<file path="config.mk">
export PLATFORM = asap7
export DESIGN_NAME = usb_txn_engine
export DESIGN_NICKNAME = d
export VERILOG_FILES = /design/src/rtl/usb_txn_engine.sv
export SDC_FILE = /design/constraint.sdc
export NUM_CORES = 1
export LEC_CHECK = 0
export BUFFER_PORTS_ARGS = -buffer_cell BUFx2_ASAP7_75t_R
export CELL_PAD_IN_SITES_DETAIL_PLACEMENT = 0
export CELL_PAD_IN_SITES_GLOBAL_PLACEMENT = 1
export CORE_ASPECT_RATIO = 0.75
export CORE_MARGIN = 1
export CORE_UTILIZATION = 40
export CORNER = WC
export DETAILED_ROUTE_END_ITERATION = 6
export PLACE_DENSITY_LB_ADDON = 0.1
export SYNTH_ARGS = -nofsm -noshare
export SYNTH_HDL_FRONTEND = slang
export SYNTH_SLANG_ARGS = --single-unit
</file>
<file path="constraint.sdc">
# times in ps, capacitances in fF
create_clock -name clk -period 840 [get_ports clk]
set_input_delay 42 -clock clk [delete_from_list [all_inputs] [get_ports clk]]
set_output_delay 42 -clock clk [all_outputs]
set_load 1 [all_outputs]
</file>
<file path="src/rtl/usb_txn_engine.sv">
// rtl/usb_txn_engine.sv - host-side USB transaction engine with per-endpoint DATA0/DATA1 toggles
module usb_txn_engine #(
  parameter int DATA_W      = 64,
  parameter int TIMEOUT_CYC = 20,
  parameter int MAX_RETRY   = 8,
  parameter int NAK_LIMIT   = 15
) (
  input  logic              clk,
  input  logic              rst_L,
  input  logic              req_valid,
  output logic              req_ready,
  input  logic              req_dir,
  input  logic [6:0]        req_addr,
  input  logic [3:0]        req_endp,
  input  logic [DATA_W-1:0] req_data,
  input  logic              tog_clr,
  output logic              done,
  output logic [1:0]        done_code,
  output logic [DATA_W-1:0] rx_payload,
  output logic              tx_valid,
  input  logic              tx_ready,
  output logic [3:0]        tx_pid,
  output logic [6:0]        tx_addr,
  output logic [3:0]        tx_endp,
  output logic [DATA_W-1:0] tx_data,
  output logic              tx_has_data,
  input  logic              rx_valid,
  input  logic [3:0]        rx_pid,
  input  logic [DATA_W-1:0] rx_data,
  input  logic              rx_crc_err
);

  localparam logic [3:0] PID_OUT   = 4'b0001;
  localparam logic [3:0] PID_IN    = 4'b1001;
  localparam logic [3:0] PID_DATA0 = 4'b0011;
  localparam logic [3:0] PID_DATA1 = 4'b1011;
  localparam logic [3:0] PID_ACK   = 4'b0010;
  localparam logic [3:0] PID_NAK   = 4'b1010;
  localparam logic [3:0] PID_STALL = 4'b1110;

  localparam logic [1:0] CODE_OK    = 2'b00;
  localparam logic [1:0] CODE_RETRY = 2'b01;
  localparam logic [1:0] CODE_NAK   = 2'b10;
  localparam logic [1:0] CODE_STALL = 2'b11;

  localparam int TMO_W   = $clog2(TIMEOUT_CYC) + 1;
  localparam int RETRY_W = $clog2(MAX_RETRY) + 1;
  localparam int NAK_W   = $clog2(NAK_LIMIT) + 1;

  localparam logic [TMO_W-1:0]   TMO_LAST   = TMO_W'(TIMEOUT_CYC - 1);
  localparam logic [TMO_W-1:0]   TMO_ONE    = TMO_W'(1);
  localparam logic [RETRY_W-1:0] RETRY_LAST = RETRY_W'(MAX_RETRY - 1);
  localparam logic [RETRY_W-1:0] RETRY_ONE  = RETRY_W'(1);
  localparam logic [NAK_W-1:0]   NAK_LAST   = NAK_W'(NAK_LIMIT - 1);
  localparam logic [NAK_W-1:0]   NAK_ONE    = NAK_W'(1);

  typedef enum logic [2:0] {
    S_IDLE, S_TOKEN, S_DATA_TX, S_WAIT_HS, S_WAIT_DATA, S_SEND_ACK, S_DONE
  } state_t;

  typedef enum logic [2:0] {
    EV_NONE, EV_ACK, EV_NAK, EV_STALL, EV_RETRY, EV_DATA, EV_DUP
  } event_t;

  state_t               state;
  event_t               ev;
  logic                 dir_r;
  logic [3:0]           endp_r;
  logic [DATA_W-1:0]    data_r;
  logic [15:0]          toggle;
  logic [TMO_W-1:0]     tmo_cnt;
  logic [RETRY_W-1:0]   retry_cnt;
  logic [NAK_W-1:0]     nak_cnt;
  logic                 ack_final;
  logic                 waiting;
  logic                 rx_is_data;

  assign req_ready  = (state == S_IDLE);
  assign waiting    = (state == S_WAIT_HS) || (state == S_WAIT_DATA);
  assign rx_is_data = (rx_pid == PID_DATA0) || (rx_pid == PID_DATA1);

  // Classify what happened in a wait state this cycle; a response in the expiry cycle wins.
  always_comb begin
    ev = EV_NONE;
    if (waiting) begin
      if (rx_valid) begin
        if (rx_crc_err)
          ev = EV_RETRY;
        else if (rx_pid == PID_NAK)
          ev = EV_NAK;
        else if (rx_pid == PID_STALL)
          ev = EV_STALL;
        else if ((state == S_WAIT_HS) && (rx_pid == PID_ACK))
          ev = EV_ACK;
        else if ((state == S_WAIT_DATA) && rx_is_data)
          ev = ((rx_pid == PID_DATA1) == toggle[endp_r]) ? EV_DATA : EV_DUP;
        else
          ev = EV_RETRY;
      end else if (tmo_cnt == TMO_LAST) begin
        ev = EV_RETRY;
      end
    end
  end

  always_ff @(posedge clk or negedge rst_L) begin
    if (!rst_L) begin
      state       <= S_IDLE;
      dir_r       <= 1'b0;
      endp_r      <= 4'd0;
      data_r      <= '0;
      toggle      <= '0;
      tmo_cnt     <= '0;
      retry_cnt   <= '0;
      nak_cnt     <= '0;
      ack_final   <= 1'b0;
      done        <= 1'b0;
      done_code   <= CODE_OK;
      rx_payload  <= '0;
      tx_valid    <= 1'b0;
      tx_pid      <= 4'd0;
      tx_addr     <= 7'd0;
      tx_endp     <= 4'd0;
      tx_data     <= '0;
      tx_has_data <= 1'b0;
    end else begin
      done <= 1'b0;
      case (state)
        S_IDLE: begin
          if (tog_clr)
            toggle <= '0;
          if (req_valid) begin
            dir_r       <= req_dir;
            endp_r      <= req_endp;
            data_r      <= req_data;
            tmo_cnt     <= '0;
            retry_cnt   <= '0;
            nak_cnt     <= '0;
            tx_addr     <= req_addr;
            tx_endp     <= req_endp;
            tx_valid    <= 1'b1;
            tx_pid      <= req_dir ? PID_IN : PID_OUT;
            tx_data     <= '0;
            tx_has_data <= 1'b0;
            state       <= S_TOKEN;
          end
        end
        S_TOKEN: begin
          if (tx_ready) begin
            tmo_cnt <= '0;
            if (dir_r) begin
              tx_valid <= 1'b0;
              state    <= S_WAIT_DATA;
            end else begin
              tx_pid      <= toggle[endp_r] ? PID_DATA1 : PID_DATA0;
              tx_data     <= data_r;
              tx_has_data <= 1'b1;
              state       <= S_DATA_TX;
            end
          end
        end
        S_DATA_TX: begin
          if (tx_ready) begin
            tx_valid <= 1'b0;
            tmo_cnt  <= '0;
            state    <= S_WAIT_HS;
          end
        end
        S_WAIT_HS, S_WAIT_DATA: begin
          case (ev)
            EV_NONE: tmo_cnt <= tmo_cnt + TMO_ONE;
            EV_ACK: begin
              toggle[endp_r] <= ~toggle[endp_r];
              done           <= 1'b1;
              done_code      <= CODE_OK;
              state          <= S_DONE;
            end
            EV_STALL: begin
              done      <= 1'b1;
              done_code <= CODE_STALL;
              state     <= S_DONE;
            end
            EV_NAK: begin
              nak_cnt <= nak_cnt + NAK_ONE;
              if (nak_cnt == NAK_LAST) begin
                done      <= 1'b1;
                done_code <= CODE_NAK;
                state     <= S_DONE;
              end else begin
                tx_valid    <= 1'b1;
                tx_pid      <= dir_r ? PID_IN : PID_OUT;
                tx_data     <= '0;
                tx_has_data <= 1'b0;
                state       <= S_TOKEN;
              end
            end
            EV_RETRY: begin
              retry_cnt <= retry_cnt + RETRY_ONE;
              if (retry_cnt == RETRY_LAST) begin
                done      <= 1'b1;
                done_code <= CODE_RETRY;
                state     <= S_DONE;
              end else begin
                tx_valid    <= 1'b1;
                tx_pid      <= dir_r ? PID_IN : PID_OUT;
                tx_data     <= '0;
                tx_has_data <= 1'b0;
                state       <= S_TOKEN;
              end
            end
            EV_DATA, EV_DUP: begin
              if (ev == EV_DATA) begin
                rx_payload     <= rx_data;
                toggle[endp_r] <= ~toggle[endp_r];
              end
              // A duplicate is still ACKed so the device advances its own toggle.
              ack_final   <= (ev == EV_DATA);
              tx_valid    <= 1'b1;
              tx_pid      <= PID_ACK;
              tx_data     <= '0;
              tx_has_data <= 1'b0;
              state       <= S_SEND_ACK;
            end
            default: state <= S_IDLE;
          endcase
        end
        S_SEND_ACK: begin
          if (tx_ready) begin
            if (ack_final) begin
              tx_valid  <= 1'b0;
              done      <= 1'b1;
              done_code <= CODE_OK;
              state     <= S_DONE;
            end else begin
              tx_pid <= PID_IN;
              state  <= S_TOKEN;
            end
          end
        end
        S_DONE:  state <= S_IDLE;
        default: state <= S_IDLE;
      endcase
    end
  end

endmodule

</file>
==> summary.md, run 1 <==
| Metric | Value |
|---|---|
| Status | `finished, violations left` |
| Failing checks | `negative hold slack` |
| Final Hold Vio Count | `3` |
| Count leader, synth | `DFFASRHQNx1` |
| Share of the yosys chip area belonging to registers | `56.3%` |
| Crit. path cell count | `11` |
| Die Ht | `roughly 20 µm` |
| IR drop worst, VDD | `1720 µV` |
| Antenna diodes | `0` |
| Mapped Avg Cell Area | `0.153 µm²` |
| Worst R2R Path Depth | `11` |
| Fin Hold WS | `-0.617 ps` |
| FFs w/ async S/R, synth | `100%` |
| Total routed wirelength | `3.89 mm` |
| Worst setup path start | `endp_r[3]` |
| Actual slew at the worst max-slew pin | `266 ps` |
| Part of the cycle the worst path needs | `92.5%` |
| RSZ-0062 raised after global routing | `no` |
| Tmin final | `between 700 and 800 ps` |
| Final HPWL from detailed placement | `2.76 mm` |
| Arr. time, crit path | `850 ps` |
| Pwr/cell area | `around 5000 nW/µm²` |
| Hold Crit Class | `in -> async` |
| Grt ovf | `0` |
| Fin worst setup slack | `62.7 ps` |
| Initial Util | `approximately two fifths` |
| Cell area after synthesis | `166 µm²` |
| Avg WL per Cell | `1.92 µm` |
| # port buffers | `298` |
| Slowest CP cell | `DFFASRHQNx1` |
| Final core occ | `54.6%` |
| CP cell instances | `INVx4 > OA211x2 > OR4x1 > AND4x2 > XOR2x2 > AO21x2 > OA211x2 > OA22x2 > OA211x2 > BUFx5 > OAI22x1` |
| Critical Path Max Stage Delay | `between 100 and 150 ps` |
| Internal reg-to-reg setup slack | `about 63 ps` |
| Io pins | `300` |
| H-tree Lvls | `1` |
| Die ar. | `around 500 µm²` |
| Standard-cell rows | `65` |
| Max-slew headroom | `16.9%` |
| CP max FO | `36` |
| Synthesis-stage register bit count | `247` |
| Clock Path Buffers | `3` |
| Gate Count Post-Synth | `1,085` |
| Design area | `225 µm²` |
| Peak Freq | `1290 MHz` |
| CP bufs+invs | `2` |
| Reg2reg end | `tx_data[9]` |
| Ys flop type | `DFFASRHQNx1` |
| Clock Latency Late Sink | `118 ps` |
| Chip width | `25.5 µm` |
| Clock root cell | `BUFx8` |
| Most frequent CP cell | `OA211x2` |
| Synth cell count leaders | `247 x DFFASRHQNx1, 188 x INVx1, 133 x AO21x1` |
| Setup Viol. Count Final | `0` |
| Distinct cells, synth | `32` |
| Final Skew | `11.5 ps` |
| # DRC | `0` |
| Pleak | `2320 nW` |
| Detail Route Antenna Nets | `0` |
| Setup bufs post-CTS | `0` |
| Core ar. | `roughly 410 µm²` |
| Vias in the first global route | `12,300` |
| DRT Pass-1 Iters | `4` |
| Vias per inst | `6.32` |
| Synth area leaders | `DFFASRHQNx1 56%, AO21x1 7.0%, OAI22x1 5.6%, INVx1 4.9%, OA21x2 4.9%` |
| Kind of cell adding the most delay to the critical path | `compound AO/OA/AOI/OAI gates` |
| RD Place Congestion | `0.551` |
| Nature of the critical path endpoint | `flop` |
| Crit path kind | `reg -> reg` |
| Drt initial violations | `339` |
| Yosys warns | `1` |
| Placed insts | `~1,700` |
| Global-route wire length before repair | `6.14 mm` |
| Setup TNS | `0 ps` |
| R2r startpoint | `endp_r[3]` |
| Nets | `2,039` |
| Data required, critical path | `912 ps` |
| Worst-path clk slew | `around 23 ps` |
| Clock sink count | `247` |
| CP endpoint | `tx_data[9]` |
| Place WS | `80.7 ps` |
| Share of layout cells above drive strength 1 | `40.1%` |
| Via count | `12,800` |
| Post-synth top area share | `between 50 and 60%` |
| Max Cap Violations | `0` |
| Total power | `1.12 mW` |
| Placed cell areas | `199 µm²` |
| CTS buffer count | `15` |
| Tot GR Track Use | `a little under a tenth` |
| Yosys top cell by area | `DFFASRHQNx1` |
| P&R area growth vs syn | `35.3%` |
| Final Non-Filler Cells | `2,025` |
| TritonCTS clock tree | `done` |
| CP Launch Type | `flop` |
| Slew Viols, Final | `0` |
| Pin count of the biggest net entering global routing | `79` |
==> per-layer routing <==
layer / vias up / wire length [µm] / global-route usage [%]
M7: - / 0 / 0
M6: 0 / 0 / 0
M5: 0 / 227 / 2.93
M4: 261 / 302 / 2.27
M3: 707 / 1850 / 18.8
M2: 6984 / 1510 / 21.6
M1: 4850 / - / -
==> worst min path at each step <==
stage / start / end / slack (ps) / cells past startpoint
after global routing: rst_L / tx_data[7] / 0.2 / 3
after CTS: req_data[7] / data_r[7] / 3 / 4
after global placement: rst_L / data_r[11] / 76 / 1
final: rst_L / data_r[11] / -0.6 / 3
after detailed placement: rst_L / data_r[11] / 76 / 1
after floorplan: rst_L / ack_final / 14 / 0
==> layout make-up <==
cell class,count,area (µm²)
fillers,2308,187
clock inverters,5,0.467
multi-input cells,585,58.4
repair buffers,602,44.6
tie cells,248,10.8
clock buffers,19,5.00
well taps,130,3.79
flip-flops and latches,247,93.6
inverters,189,8.31
==> repair_timing <==
| item | CTS | global route |
|---|---|---|
| endpoints found under the hold margin | 218 | 0 |
| endpoints found under the setup margin | 0 | 0 |
| hold buffers | 282 | 0 |
==> flip-flops by register name (all words and copies together), names as in the netlist <==
register and count:
data_r 64, rx_payload 64, tx_data 64, toggle 16, tx_addr 7, tmo_cnt 6
nak_cnt 5, endp_r 4, retry_cnt 4, state 3, tx_pid 3, done_code 2
ack_final 1, dir_r 1, done 1, tx_has_data 1, tx_valid 1
==> cell families (layout without fill, tap and decap cells) <==
| family | after synthesis | after routing | share of synthesized area, % |
|---|---|---|---|
| AOI/OAI and AO/OA | 331 | 331 | 21.4 |
| buffers and inverters | 251 | 815 | 8.54 |
| and+or+nand+nor | 250 | 250 | 13.3 |
| DFF | 247 | 247 | 56.3 |
| xor gates and xnor gates | 4 | 4 | 0.386 |
| other | 2 | 248 | 0.0526 |
==> report_power, final <==
part / total (mW) / switching, mW / leakage, nW / internal [mW]
combinational: 0.473 / 0.246 / 1620 / 0.225
sequential: 0.449 / 0.0743 / 588 / 0.374
clock: 0.194 / 0.0942 / 114 / 0.0997
==> cell usage in the layout, fill, tap and decap left out, types with 25 or more instances in the layout <==
master,n
BUFx2,588
DFFASRHQNx1,247
TIEHIx1,247
INVx1,188
AO21x1,133
NAND2x1,92
NOR2x1,85
OA21x2,80
OAI22x1,64
AND3x1,27
AND2x2,25
==> tightest hold or removal path, stage by stage <==
cell and delay (ps):
BUFx2 20, BUFx8 33, BUFx8 67
Note: power is estimated with default switching activity, not from simulation.
==> run 2, diff against run 1 <==
- CELL_PAD_IN_SITES_DETAIL_PLACEMENT: 0 -> default
- CELL_PAD_IN_SITES_GLOBAL_PLACEMENT: 1 -> default
- CTS_CLUSTER_DIAMETER: default -> 8
- PLACE_DENSITY_LB_ADDON: 0.1 -> default
- clock period: 840 -> 858 ps (I/O delays scaled with it)
==> run 2 against run 1 <==
- critical path type unchanged
- sequential power is 2% lower
- sequential share of layout area is 1.0 points lower
- core utilization is 1.4 points higher
- final cell count is 2.7% higher
- die area stayed put
- combinational power is 2% higher
- global-route usage is 0.096 points lower
- register-to-register slack worse by 6 ps
- critical path depth is 1 higher
- largest power group unchanged
- the run still ends with negative hold slack unresolved
- maximum frequency is 3.0% lower
- routed wire length is 0.31% higher
- first-iteration DRC count is 24% lower
==> summary.md, run 2 (synthesized netlist as in run 1, its figures left out) <==
| Metric | Value |
|---|---|
| Status | `finished, violations left` |
| Failing checks | `negative hold slack` |
| Initial Util | `40.3% (unchanged)` |
| RSZ-0062 raised after global routing | `no` |
| Arr. time, crit path | `880 ps (+30 ps)` |
| CTS buffer count | `18 (+3)` |
| Final Skew | `12.1 ps (+0.615 ps)` |
| # port buffers | `298 (unchanged)` |
| Most frequent CP cell | `OA211x2` |
| Final Hold Vio Count | `1 (-2)` |
| Clock Latency Late Sink | `124 ps (+6 ps)` |
| Regs by FF count | `data_r x64, rx_payload x64, tx_data x64` |
| Standard-cell rows | `65 (unchanged)` |
| Grt ovf | `0 (unchanged)` |
| Detail Route Antenna Nets | `0 (unchanged)` |
| IR drop worst, VDD | `1920 µV (+11%)` |
| M2 usage | `21.7% (+0.080 points)` |
| Avg WL per Cell | `1.88 µm (-2.3%)` |
| Tot GR Track Use | `9.20% (-0.096 points)` |
| Vias in the first global route | `12,200 (-0.87%)` |
| GRT busiest layer | `M2` |
| Core ar. | `412 µm² (unchanged)` |
| Kind of cell adding the most delay to the critical path | `compound AO/OA/AOI/OAI gates` |
| CP cell instances | `BUFx2 > NAND2x1 > OA211x2 > OR4x1 > AND4x2 > XOR2x2 > AO21x2 > OA211x2 > OA22x2 > OA211x2 > BUFx6f > OAI22x1` |
| Antenna diodes | `0 (unchanged)` |
| Max Cap Violations | `0 (unchanged)` |
| Die Ht | `19.7 µm (unchanged)` |
| RD Place Congestion | `0.560 (+1.6%)` |
| Global-route wire length before repair | `6.10 mm (-0.59%)` |
| Part of the cycle the worst path needs | `93.4% (+0.89 points)` |
| Setup Viol. Count Final | `0 (unchanged)` |
| Worst-path clk slew | `22 ps (about the same)` |
| CP Launch Type | `flop` |
| Crit path kind | `reg -> reg` |
| Setup TNS | `0 ps (unchanged)` |
| Total routed wirelength | `3.90 mm (+0.31%)` |
| Clock Path Buffers | `3 (unchanged)` |
| FILL cells | `2,161 (-6.4%)` |
| Share of layout cells above drive strength 1 | `41.7% (+1.7 points)` |
| Placed insts | `1,716 (-0.17%)` |
| Clock sink count | `247 (unchanged)` |
| TritonCTS clock tree | `done` |
| Slowest CP cell | `DFFASRHQNx1` |
| Pin count of the biggest net entering global routing | `88 (+11%)` |
| Clock root cell | `BUFx8` |
| # DRC | `0 (unchanged)` |
| Drt initial violations | `258 (-24%)` |
| Max-slew headroom | `16.7% (-0.23 points)` |
| Fin Hold WS | `-0.897 ps (-0.281 ps)` |
| Tmin final | `802 ps (+24.3 ps)` |
| M4 usage | `2.08% (-0.19 points)` |
| CP max FO | `42 (+17%)` |
| Nets | `2,088 (+2.4%)` |
| M3 Resource Use GR | `18.7% (-0.11 points)` |
| CP bufs+invs | `2 (unchanged)` |
| Leading cell type in the layout, fill and taps excluded | `BUFx2` |
| Vias per inst | `6.28 (-0.70%)` |
| Actual slew at the worst max-slew pin | `267 ps (+0.748 ps)` |
| Io pins | `300 (unchanged)` |
| Chip width | `25.5 µm (unchanged)` |
| DRT Pass-1 Iters | `4 (unchanged)` |
| Pwr/cell area | `4990 nW/µm² (+0.61%)` |
| Data required, critical path | `936 ps (+24 ps)` |
| Commonest non-fill, non-tap cells in the layout | `640 x BUFx2, 247 x DFFASRHQNx1, 247 x TIEHIx1, 188 x INVx1, 133 x AO21x1` |
| Nature of the critical path endpoint | `flop` |
| Hold Crit Class | `in -> async` |
| Peak Freq | `1250 MHz (-3.0%)` |
| Via count | `13,100 (+1.9%)` |
| P&R area growth vs syn | `38.7%` |
| Final Non-Filler Cells | `2,079 (+2.7%)` |
| Slew Viols, Final | `0 (unchanged)` |
| Die ar. | `502 µm² (unchanged)` |
| H-tree Lvls | `1 (unchanged)` |
| Critical Path Max Stage Delay | `79 ps (-52 ps)` |
| Setup bufs post-CTS | `0 (unchanged)` |
| Final HPWL from detailed placement | `2.66 mm (-3.8%)` |
| Pleak | `2400 nW (+3.5%)` |
-- run 2: cell count changes in the layout (fill, tap and decap cells not counted) --
cell          previous run  this run
CKINVDCx10               0         1
INVx5                    2         0
BUFx5                    5         4
BUFx10                   1         2
BUFx3                    5         2
BUFx16f                 12        16
INVx3                    2         1
INVx4                    1         3
INVx6                    1         0
BUFx2                  588       640
CKINVDCx8                0         1
CKINVDCx5p33             0         1
-- run 2: worst paths after layout --
kind,from,end,slack [ps],cells after the start
min in group clk,req_data[5],data_r[5],5,4
max reg2reg,endp_r[1],tx_data[9],56,12
min reg2reg,data_r[35],tx_data[35],79,1
min,rst_L,rx_payload[55],-0.9,3
max,endp_r[1],tx_data[9],56,12
max in group asynchronous,rst_L,data_r[5],761,3
-- run 2: area by class of cell --
type                            instances  area (µm²)  share of cell area (%)
Inverter                              189        8.31                    3.60
Sequential cell                       247        93.6                    40.6
Tap cell                              130        3.79                    1.64
Multi-Input combinational cell        585        58.4                    25.3
Clock buffer                           26        6.63                    2.88
Clock inverter                          6        1.24                   0.537
Tie cell                              248        10.8                    4.70
Timing Repair Buffer                  648        47.9                    20.7
-- run 2: worst min-delay path: cells and delay by family --
| family | cells | cell delay (ps) |
|---|---|---|
| buf+inv | 3 | 125 |
-- run 2: metal layers --
metal,part of all wire (%),wire (µm)
M6,0,0
M5,5.5,214
M4,7.9,310
M7,0,0
M3,49,1910
M2,38,1470
-- run 2: through the flow --
stage,setup WS (ps),total power [mW],instance area (µm²),utilization [%]
after floorplan,159,0.825,177,-
after global placement,89.4,0.888,199,48.2
after detailed placement,75.6,0.892,199,48.2
after CTS,64.9,1.15,229,55.5
after global routing,37.4,1.20,231,56.0
final,56.4,1.15,231,56.0
-- run 2: power by group --
group | total [mW] | leakage (nW) | switching [mW] | internal (mW)
registers | 0.439 | 588 | 0.0718 | 0.367
clock network | 0.230 | 153 | 0.101 | 0.129
logic | 0.482 | 1660 | 0.248 | 0.233
-- run 2: timing repair --
action | in CTS | in global routing
hold endpoints to repair | 217 | 25
setup endpoints to repair | 0 | 0
hold buffers | 306 | 25
